<file path="src/rtl/fp_mul_pipe_if.sv">
// Operand/result handshake bundle for the pipelined floating-point multiplier.
// The slave modport is the multiplier side; the master modport is the producer/consumer side.
interface fp_mul_pipe_if #(
  parameter int EXP_W = 8,
  parameter int MAN_W = 23
);
  localparam int W = 1 + EXP_W + MAN_W;

  logic         in_valid;
  logic         in_ready;
  logic [W-1:0] a;
  logic [W-1:0] b;
  logic         out_valid;
  logic         out_ready;
  logic [W-1:0] result;
  logic         overflow;
  logic         underflow;
  logic         invalid;

  modport master (
    output in_valid, a, b, out_ready,
    input  in_ready, out_valid, result, overflow, underflow, invalid
  );

  modport slave (
    input  in_valid, a, b, out_ready,
    output in_ready, out_valid, result, overflow, underflow, invalid
  );
endinterface

</file>
<file path="src/rtl/fp_mul_pipe.sv">
// Three-stage pipelined floating-point multiplier: classify/multiply, normalise/round, pack.
// Denormal inputs are treated as zero and no denormal results are produced.
module fp_mul_pipe #(
  parameter int EXP_W = 8,
  parameter int MAN_W = 23
) (
  input  logic         clk,
  input  logic         rst_n,
  fp_mul_pipe_if.slave bus
);
  localparam int W  = 1 + EXP_W + MAN_W;
  localparam int EW = EXP_W + 2;
  localparam int PW = 2 * MAN_W + 2;

  localparam logic signed [EW-1:0] BIAS    = {3'b000, {(EXP_W-1){1'b1}}};
  localparam logic signed [EW-1:0] EXP_MAX = {2'b00, {EXP_W{1'b1}}};
  localparam logic signed [EW-1:0] EXP_MIN = {EW{1'b0}};
  localparam logic [EXP_W-1:0]     E_ONES  = {EXP_W{1'b1}};
  localparam logic [EXP_W-1:0]     E_ZERO  = {EXP_W{1'b0}};
  localparam logic [MAN_W-1:0]     F_ZERO  = {MAN_W{1'b0}};

  typedef enum logic [1:0] {
    K_FIN  = 2'd0,
    K_ZERO = 2'd1,
    K_INF  = 2'd2,
    K_NAN  = 2'd3
  } kind_t;

  logic                    stall_s;
  logic [EXP_W-1:0]        ea_s, eb_s;
  logic [MAN_W-1:0]        fa_s, fb_s;
  logic                    za_s, zb_s, ia_s, ib_s, na_s, nb_s;
  kind_t                   kind_s;
  logic signed [EW-1:0]    exp_sum_s;
  logic [PW-1:0]           prod_s;

  logic                    v1_r, sign1_r;
  kind_t                   kind1_r;
  logic signed [EW-1:0]    exp1_r;
  logic [PW-1:0]           prod1_r;

  logic                    msb_s, guard_s, sticky_s, rnd_up_s;
  logic [MAN_W-1:0]        frac_s;
  logic [MAN_W:0]          frac_rnd_s;
  logic signed [EW-1:0]    exp_n_s;

  logic                    v2_r, sign2_r;
  kind_t                   kind2_r;
  logic signed [EW-1:0]    exp2_r;
  logic [MAN_W-1:0]        frac2_r;

  logic [W-1:0]            res_s;
  logic                    ovf_s, unf_s, inv_s;

  logic                    out_valid_r;
  logic [W-1:0]            result_r;
  logic                    overflow_r, underflow_r, invalid_r;

  assign stall_s       = out_valid_r & ~bus.out_ready;
  assign bus.in_ready  = ~stall_s;
  assign bus.out_valid = out_valid_r;
  assign bus.result    = result_r;
  assign bus.overflow  = overflow_r;
  assign bus.underflow = underflow_r;
  assign bus.invalid   = invalid_r;

  assign ea_s = bus.a[W-2:MAN_W];
  assign eb_s = bus.b[W-2:MAN_W];
  assign fa_s = bus.a[MAN_W-1:0];
  assign fb_s = bus.b[MAN_W-1:0];
  assign za_s = (ea_s == E_ZERO);
  assign zb_s = (eb_s == E_ZERO);
  assign ia_s = (ea_s == E_ONES) & (fa_s == F_ZERO);
  assign ib_s = (eb_s == E_ONES) & (fb_s == F_ZERO);
  assign na_s = (ea_s == E_ONES) & (fa_s != F_ZERO);
  assign nb_s = (eb_s == E_ONES) & (fb_s != F_ZERO);

  assign exp_sum_s = $signed({2'b00, ea_s}) + $signed({2'b00, eb_s}) - BIAS;
  assign prod_s    = PW'({1'b1, fa_s}) * PW'({1'b1, fb_s});

  // Operand class with NaN / inf*0 taking precedence over inf, then zero
  always_comb begin
    kind_s = K_FIN;
    if (na_s | nb_s | (ia_s & zb_s) | (za_s & ib_s)) begin
      kind_s = K_NAN;
    end else if (ia_s | ib_s) begin
      kind_s = K_INF;
    end else if (za_s | zb_s) begin
      kind_s = K_ZERO;
    end else begin
      kind_s = K_FIN;
    end
  end

  // Normalise the product to 1.x and pick guard/sticky for round-to-nearest-even
  always_comb begin
    msb_s = prod1_r[PW-1];
    if (msb_s) begin
      frac_s   = prod1_r[PW-2:MAN_W+1];
      guard_s  = prod1_r[MAN_W];
      sticky_s = |prod1_r[MAN_W-1:0];
    end else begin
      frac_s   = prod1_r[PW-3:MAN_W];
      guard_s  = prod1_r[MAN_W-1];
      sticky_s = |prod1_r[MAN_W-2:0];
    end
    rnd_up_s   = guard_s & (sticky_s | frac_s[0]);
    // An all-ones fraction rounding up wraps to zero and carries into the exponent
    frac_rnd_s = {1'b0, frac_s} + {{MAN_W{1'b0}}, rnd_up_s};
    exp_n_s    = exp1_r + $signed({{(EW-1){1'b0}}, msb_s})
                        + $signed({{(EW-1){1'b0}}, frac_rnd_s[MAN_W]});
  end

  // Final packing with range checks; at most one flag per result
  always_comb begin
    res_s = {W{1'b0}};
    ovf_s = 1'b0;
    unf_s = 1'b0;
    inv_s = 1'b0;
    case (kind2_r)
      K_NAN: begin
        res_s = {1'b0, E_ONES, 1'b1, {(MAN_W-1){1'b0}}};
        inv_s = 1'b1;
      end
      K_INF:  res_s = {sign2_r, E_ONES, F_ZERO};
      K_ZERO: res_s = {sign2_r, {(W-1){1'b0}}};
      K_FIN: begin
        if (exp2_r >= EXP_MAX) begin
          res_s = {sign2_r, E_ONES, F_ZERO};
          ovf_s = 1'b1;
        end else if (exp2_r <= EXP_MIN) begin
          res_s = {sign2_r, {(W-1){1'b0}}};
          unf_s = 1'b1;
        end else begin
          res_s = {sign2_r, exp2_r[EXP_W-1:0], frac2_r};
        end
      end
      default: res_s = {W{1'b0}};
    endcase
  end

  // Pipeline registers; every stage holds while the output is stalled
  always_ff @(posedge clk) begin
    if (!rst_n) begin
      v1_r        <= 1'b0;
      sign1_r     <= 1'b0;
      kind1_r     <= K_FIN;
      exp1_r      <= EXP_MIN;
      prod1_r     <= {PW{1'b0}};
      v2_r        <= 1'b0;
      sign2_r     <= 1'b0;
      kind2_r     <= K_FIN;
      exp2_r      <= EXP_MIN;
      frac2_r     <= F_ZERO;
      out_valid_r <= 1'b0;
      result_r    <= {W{1'b0}};
      overflow_r  <= 1'b0;
      underflow_r <= 1'b0;
      invalid_r   <= 1'b0;
    end else if (!stall_s) begin
      v1_r        <= bus.in_valid;
      sign1_r     <= bus.a[W-1] ^ bus.b[W-1];
      kind1_r     <= kind_s;
      exp1_r      <= exp_sum_s;
      prod1_r     <= prod_s;
      v2_r        <= v1_r;
      sign2_r     <= sign1_r;
      kind2_r     <= kind1_r;
      exp2_r      <= exp_n_s;
      frac2_r     <= frac_rnd_s[MAN_W-1:0];
      out_valid_r <= v2_r;
      result_r    <= v2_r ? res_s : {W{1'b0}};
      overflow_r  <= v2_r & ovf_s;
      underflow_r <= v2_r & unf_s;
      invalid_r   <= v2_r & inv_s;
    end
  end
endmodule

</file>
<file path="src/flat_wrapper.sv">
// flat-port wrapper written by rule: the top's interface ports become plain ports
module fp_mul_pipe_flat 
#(
  parameter int EXP_W = 8,
  parameter int MAN_W = 23
)
  (clk, rst_n, bus_in_valid, bus_a, bus_b, bus_out_ready, bus_in_ready, bus_out_valid, bus_result, bus_overflow, bus_underflow, bus_invalid);
  fp_mul_pipe_if #(.EXP_W(EXP_W), .MAN_W(MAN_W)) bus_i ();
  input  logic clk;
  input  logic rst_n;
  input wire logic [$bits(bus_i.in_valid)-1:0] bus_in_valid;
  input wire logic [$bits(bus_i.a)-1:0] bus_a;
  input wire logic [$bits(bus_i.b)-1:0] bus_b;
  input wire logic [$bits(bus_i.out_ready)-1:0] bus_out_ready;
  output wire logic [$bits(bus_i.in_ready)-1:0] bus_in_ready;
  output wire logic [$bits(bus_i.out_valid)-1:0] bus_out_valid;
  output wire logic [$bits(bus_i.result)-1:0] bus_result;
  output wire logic [$bits(bus_i.overflow)-1:0] bus_overflow;
  output wire logic [$bits(bus_i.underflow)-1:0] bus_underflow;
  output wire logic [$bits(bus_i.invalid)-1:0] bus_invalid;
  assign bus_i.in_valid = bus_in_valid;
  assign bus_i.a = bus_a;
  assign bus_i.b = bus_b;
  assign bus_i.out_ready = bus_out_ready;
  assign bus_in_ready = bus_i.in_ready;
  assign bus_out_valid = bus_i.out_valid;
  assign bus_result = bus_i.result;
  assign bus_overflow = bus_i.overflow;
  assign bus_underflow = bus_i.underflow;
  assign bus_invalid = bus_i.invalid;
  fp_mul_pipe #(.EXP_W(EXP_W), .MAN_W(MAN_W)) u_core (.clk(clk), .rst_n(rst_n), .bus(bus_i));
endmodule
</file>
<file path="config.mk">
export PLATFORM = ihp-sg13g2
export DESIGN_NAME = fp_mul_pipe_flat
export DESIGN_NICKNAME = d
export VERILOG_FILES = /design/src/rtl/fp_mul_pipe_if.sv /design/src/rtl/fp_mul_pipe.sv /design/src/flat_wrapper.sv
export SDC_FILE = /design/constraint.sdc
export NUM_CORES = 2
export LEC_CHECK = 0
export BUFFER_PORTS_ARGS = -buffer_cell sg13g2_buf_4
export CORE_MARGIN = 20
export CORE_UTILIZATION = 55
export DETAILED_ROUTE_END_ITERATION = 12
export PLACE_DENSITY = 0.81
export SYNTH_ARGS = -nofsm -noshare
export SYNTH_HDL_FRONTEND = slang
export SYNTH_SLANG_ARGS = --single-unit
</file>
<file path="constraint.sdc">
create_clock -name clk -period 4.85 [get_ports clk]
set_input_delay 0.7275 -clock clk [delete_from_list [all_inputs] [get_ports clk]]
set_output_delay 0.7275 -clock clk [all_outputs]
set_load 0.02 [all_outputs]
</file>
* Yosys cells after proc, flatten, opt, wreduce, memory -nomap -nowiden
Index checks and enable logic that the tools add are counted.
Storage, ports and cells: register bits after elaboration 135, input port bits 68, output and inout port bits 37
Cells by class: add/sub/neg operators 5, multipliers 1, $lt $le $gt $ge 2, equality and inequality tests 5, mux-type cells 16, bitwise operators 20, reduce and logical (&&, ||, !) cells 9
Operators with widths (number):
- one-hot mux 32 bit (4 select lines) | 1
- two-way mux 31 bit | 2
- multiplier 24 x 24 -> 48 bit | 1
- logical NOT 23 bit | 2
- nonzero test 23 bit | 2
- two-way mux 32 bit | 1
- adder 23 x 1 -> 24 bit | 1
- two-way mux 23 bit | 1
- OR reduction 23 bit | 1
- OR reduction 22 bit | 1
- adder 10 x 2 -> 10 bit | 2
- equality test 8 bit, second input constant | 2
- logical NOT 8 bit | 2
- AND 1 bit | 11
- >= comparator 10 x 9 -> 1 bit, second input constant | 1
- less-or-equal comparator 10 x 1 -> 1 bit, second input constant | 1
- subtractor 10 x 8 -> 10 bit, second input constant | 1
- adder 8 x 8 -> 9 bit | 1
- two-way mux 1 bit | 9
- bitwise OR 1 bit | 6
- equality test 2 bit, second input constant | 2
- two-way mux 2 bit | 2
- equality test 2 x 1 -> 1 bit, second input constant | 1
- logical NOT 2 bit | 1
- other kinds (2) | 3

* Logic depth before layout (Yosys ltp)
depth after elaboration 6, depth in mapped cells 37

* Worst setup path before layout
OpenSTA, ideal clock, no wires.
path type input to register, from in bus_a[2], to reg u_core.prod1_r[45], setup time 120 ps, arrival time 4522 ps, setup slack 208 ps, stages 34, path buffers 8, path through buf_2 > buf_4 > nand2_1 > o21ai_1 > xor2_1 > xnor2_1 > o21ai_1 > buf_1 > and2_1 > a221oi_1 > nor4_1 > xor2_1 > xnor2_1 > buf_2 > mux2_1 > nand4_1 > o21ai_1 > and2_1 > buf_4 > mux2_1 > nand2_1 > nand3_1 > a221oi_1 > buf_4 > o21ai_1 > buf_4 > a22oi_1 > nor3_2 > o21ai_1 > o21ai_1 > buf_4 > a221oi_1 > mux2_1 > nand3_1
Between the ends: cells in the longest elaborated chain, start to end 1
Ends and longest elaborated chain:
- from (decl) | RTL line flat_wrapper.sv:12 | input wire logic [$bits(bus_i.a)-1:0] bus_a;
- multiplier 24 x 24 -> 48 bit | RTL line fp_mul_pipe.sv:79 | assign prod_s = PW'({1'b1, fa_s}) * PW'({1'b1, fb_s});
- to (signal assigned) | RTL line fp_mul_pipe.sv:149 | prod1_r <= {PW{1'b0}};
- to (signal assigned) | RTL line fp_mul_pipe.sv:165 | prod1_r <= prod_s;
- to (decl) | RTL line fp_mul_pipe.sv:40 | logic [PW-1:0] prod1_r;
Every way passes these cells. A chain may end at the register's enable or synchronous reset.

* Worst setup path after layout
from in bus_a[10], to reg u_core.prod1_r[45]
The elaborated chain is that of the path after synthesis.

==> impl_metrics.ini <==
[worst_setup_path]
worstPathRequired_ps = 5010
cpMostUsedCell = o21ai_1
critical_path.max_stage_delay_ps = 220
critPathLaunchType = input port
crit_slowest_cell = a221oi_1
end_kind = flop
worstPathArrival_ps = 5210
critPathMaxFanout = 8
worst-setup-path-type = in2reg

[synthesis]
ys_warn_count = 1
netlist_top_cells_count = nand2_1, xnor2_1, o21ai_1, nor2_1, buf_1
syn_area_per_cell_um2 = 10.9
synth_area_leader_cell = xnor2_1
ys.flop_type = dfrbpq_1
syn_area_mm2 = 0.0647
synth_cell_type_count = 35
synthTopCellsByArea = xnor2_1, nand2_1, dfrbpq_1
ys_seq_area_frac = 0.102
ys_ff_latch = 135
synth_cells = 5958
synth_top_area_share = 0.169
synth.most_common_cell = nand2_1

[global_routing]
grt_max_degree = 17
track_usage = 0.130
antenna_found_initial = 0
grt-ovfl-total = 0
grt_pass1_wl_um = 243000
grt_pass1_vias = 40000

[place]
placed_area_mm2 = 0.0732
port_buffers = 104
place.gp.congestion = 0.515
hpwl_um = 128000

[cts]
tritoncts = built
clk_pin_slew_ps = 20
cts_max_level = 5
clockRootBuffer = buf_16
cts_max_path_buffers = 3
cts-buffers-inserted = 49
clk_latency_ps = 290
clock_sinks = 135

[detailed_routing]
dr.pass1.iters = 5
vias_per_cell = 6.18
drc = 0
wl_per_cell_um = 22.1
drtAntennaViolNets = 0
drt_wl_total_um = 162000
drt_iter0_drc = 3439
vias = 45200

[sta]
rsz0062_at_grt = true
tightestPinTransition_ps = 511
slew_violations = 0
period_share = 1.04
fmax_ghz = 0.198
fin_worst_skew_ps = 10.6
setup_viol = 8
relSlewSlack = 0.796
hold_viol = 0
drv_fanout = 1
period_needed_ps = 5050
setup_slack_ps = -200

[cells_and_area]
fin_area_mm2 = 0.0791
syn_to_final_growth_pct = 22.3
drive_gt1_frac = 0.0823
antenna_cells = 0
nets = 7368
fillers = 5851

[outcome]
violations = max-fanout violations, negative setup slack
status = finished with violations

[min_path]
hold_class = reg2reg

[floorplan]
start_util = 0.555
core_area_mm2 = 0.117
io_pins = 105
dieWidth_um = 383
taps = 0
dieArea_mm2 = 0.147
core.rowCount = 90
die-height_um = 383

[flow_run]
drv_cap = 0
cell type report:
type / instances / area (um^2) / area share
flip-flops and latches: 135 / 6610 / 0.0836
multi-input cells: 5040 / 51800 / 0.655
inverters: 126 / 689 / 0.00872
clock inverters: 7 / 38.1 / 0.000482
clock buffers: 49 / 2220 / 0.0281
tie cells: 135 / 980 / 0.0124
repair buffers: 1813 / 16700 / 0.211
critical path, delay by kind of cell:
| family | cells | cell delay (ps) |
|---|---|---|
| AO/OA/AOI/OAI | 15 | 1900 |
| XOR/XNOR | 7 | 1180 |
| buffers and inverters | 10 | 1000 |
| AND/OR/NAND/NOR | 3 | 210 |
| multiplexers | 1 | 210 |
sequential cells by signal, summed over array words and instances (netlist names):
name and cells:
u_core.prod1_r 48, u_core.bus.result 32, u_core.frac2_r 23, u_core.exp1_r 10, u_core.exp2_r 10, u_core.kind1_r 2
u_core.kind2_r 2, u_core.bus.invalid 1, u_core.bus.out_valid 1, u_core.bus.overflow 1, u_core.bus.underflow 1, u_core.sign1_r 1
u_core.sign2_r 1, u_core.v1_r 1, u_core.v2_r 1
layout by cell type (no fill, tap or decap), drive strengths merged, types with 132 or more instances in the layout:
| master | n |
|---|---|
| a21o | 132 |
| xor2 | 269 |
| inv | 133 |
| or2 | 147 |
| nand2 | 931 |
| buf | 1862 |
| xnor2 | 753 |
| dfrbpq | 135 |
| and2 | 187 |
| o21ai | 548 |
| tiehi | 135 |
| a22oi | 181 |
| nor2 | 510 |
| nand3 | 136 |
| a21oi | 418 |
kinds of logic (layout without fill, tap and decap cells):
logic type,after synthesis,after routing,synth area share
mux,49,49,0.0137
xor+xnor,1022,1022,0.229
simple gates,2607,2607,0.340
other cells,1,135,0.000112
flops,135,135,0.102
buf+inv,782,1995,0.104
compound gates,1362,1362,0.211
worst paths after layout:
kind / from / endpoint / slack [ps] / depth (start not counted)
max reg2reg: u_core.prod1_r[23] / u_core.exp2_r[9] / 820 / 25
min: u_core.prod1_r[15] / u_core.prod1_r[15] / 290 / 2
max: bus_a[10] / u_core.prod1_r[45] / -200 / 36
min reg2reg: u_core.prod1_r[15] / u_core.prod1_r[15] / 290 / 2
metrics by stage:
stage                     worst slack [ps]  cells   util  hold WS (ps)  setup TNS (ps)
final                                 -200   7305  0.678           290            -880
after global routing                  -347   7305  0.678           263           -2670
after CTS                             5.21   7083  0.648           256               0
after detailed placement              -363   7014  0.627           285           -3650
after global placement                -251   7014  0.627           281           -1710
after floorplan                        208   6092      -           271               0
layer usage:
| metal | vias to the layer above | routed length, um | global-route usage |
|---|---|---|---|
| Metal1 | 22500 | - | - |
| Metal3 | 2611 | 68400 | 0.207 |
| Metal5 | - | 399 | 0.000368 |
| Metal2 | 20000 | 78200 | 0.318 |
| Metal4 | 41 | 14500 | 0.00447 |
timing repair:
item	in CTS	in global routing
endpoints found under the hold margin	0	0
hold buffers	0	0
setup buffers	13	227
pin swaps	14	372
endpoints found under the setup margin	8	20
gates resized for setup	6	301
Power is left out: the tool's default activity adds up to more than one toggle a clock period on the data nets, which glitch-free logic cannot reach.
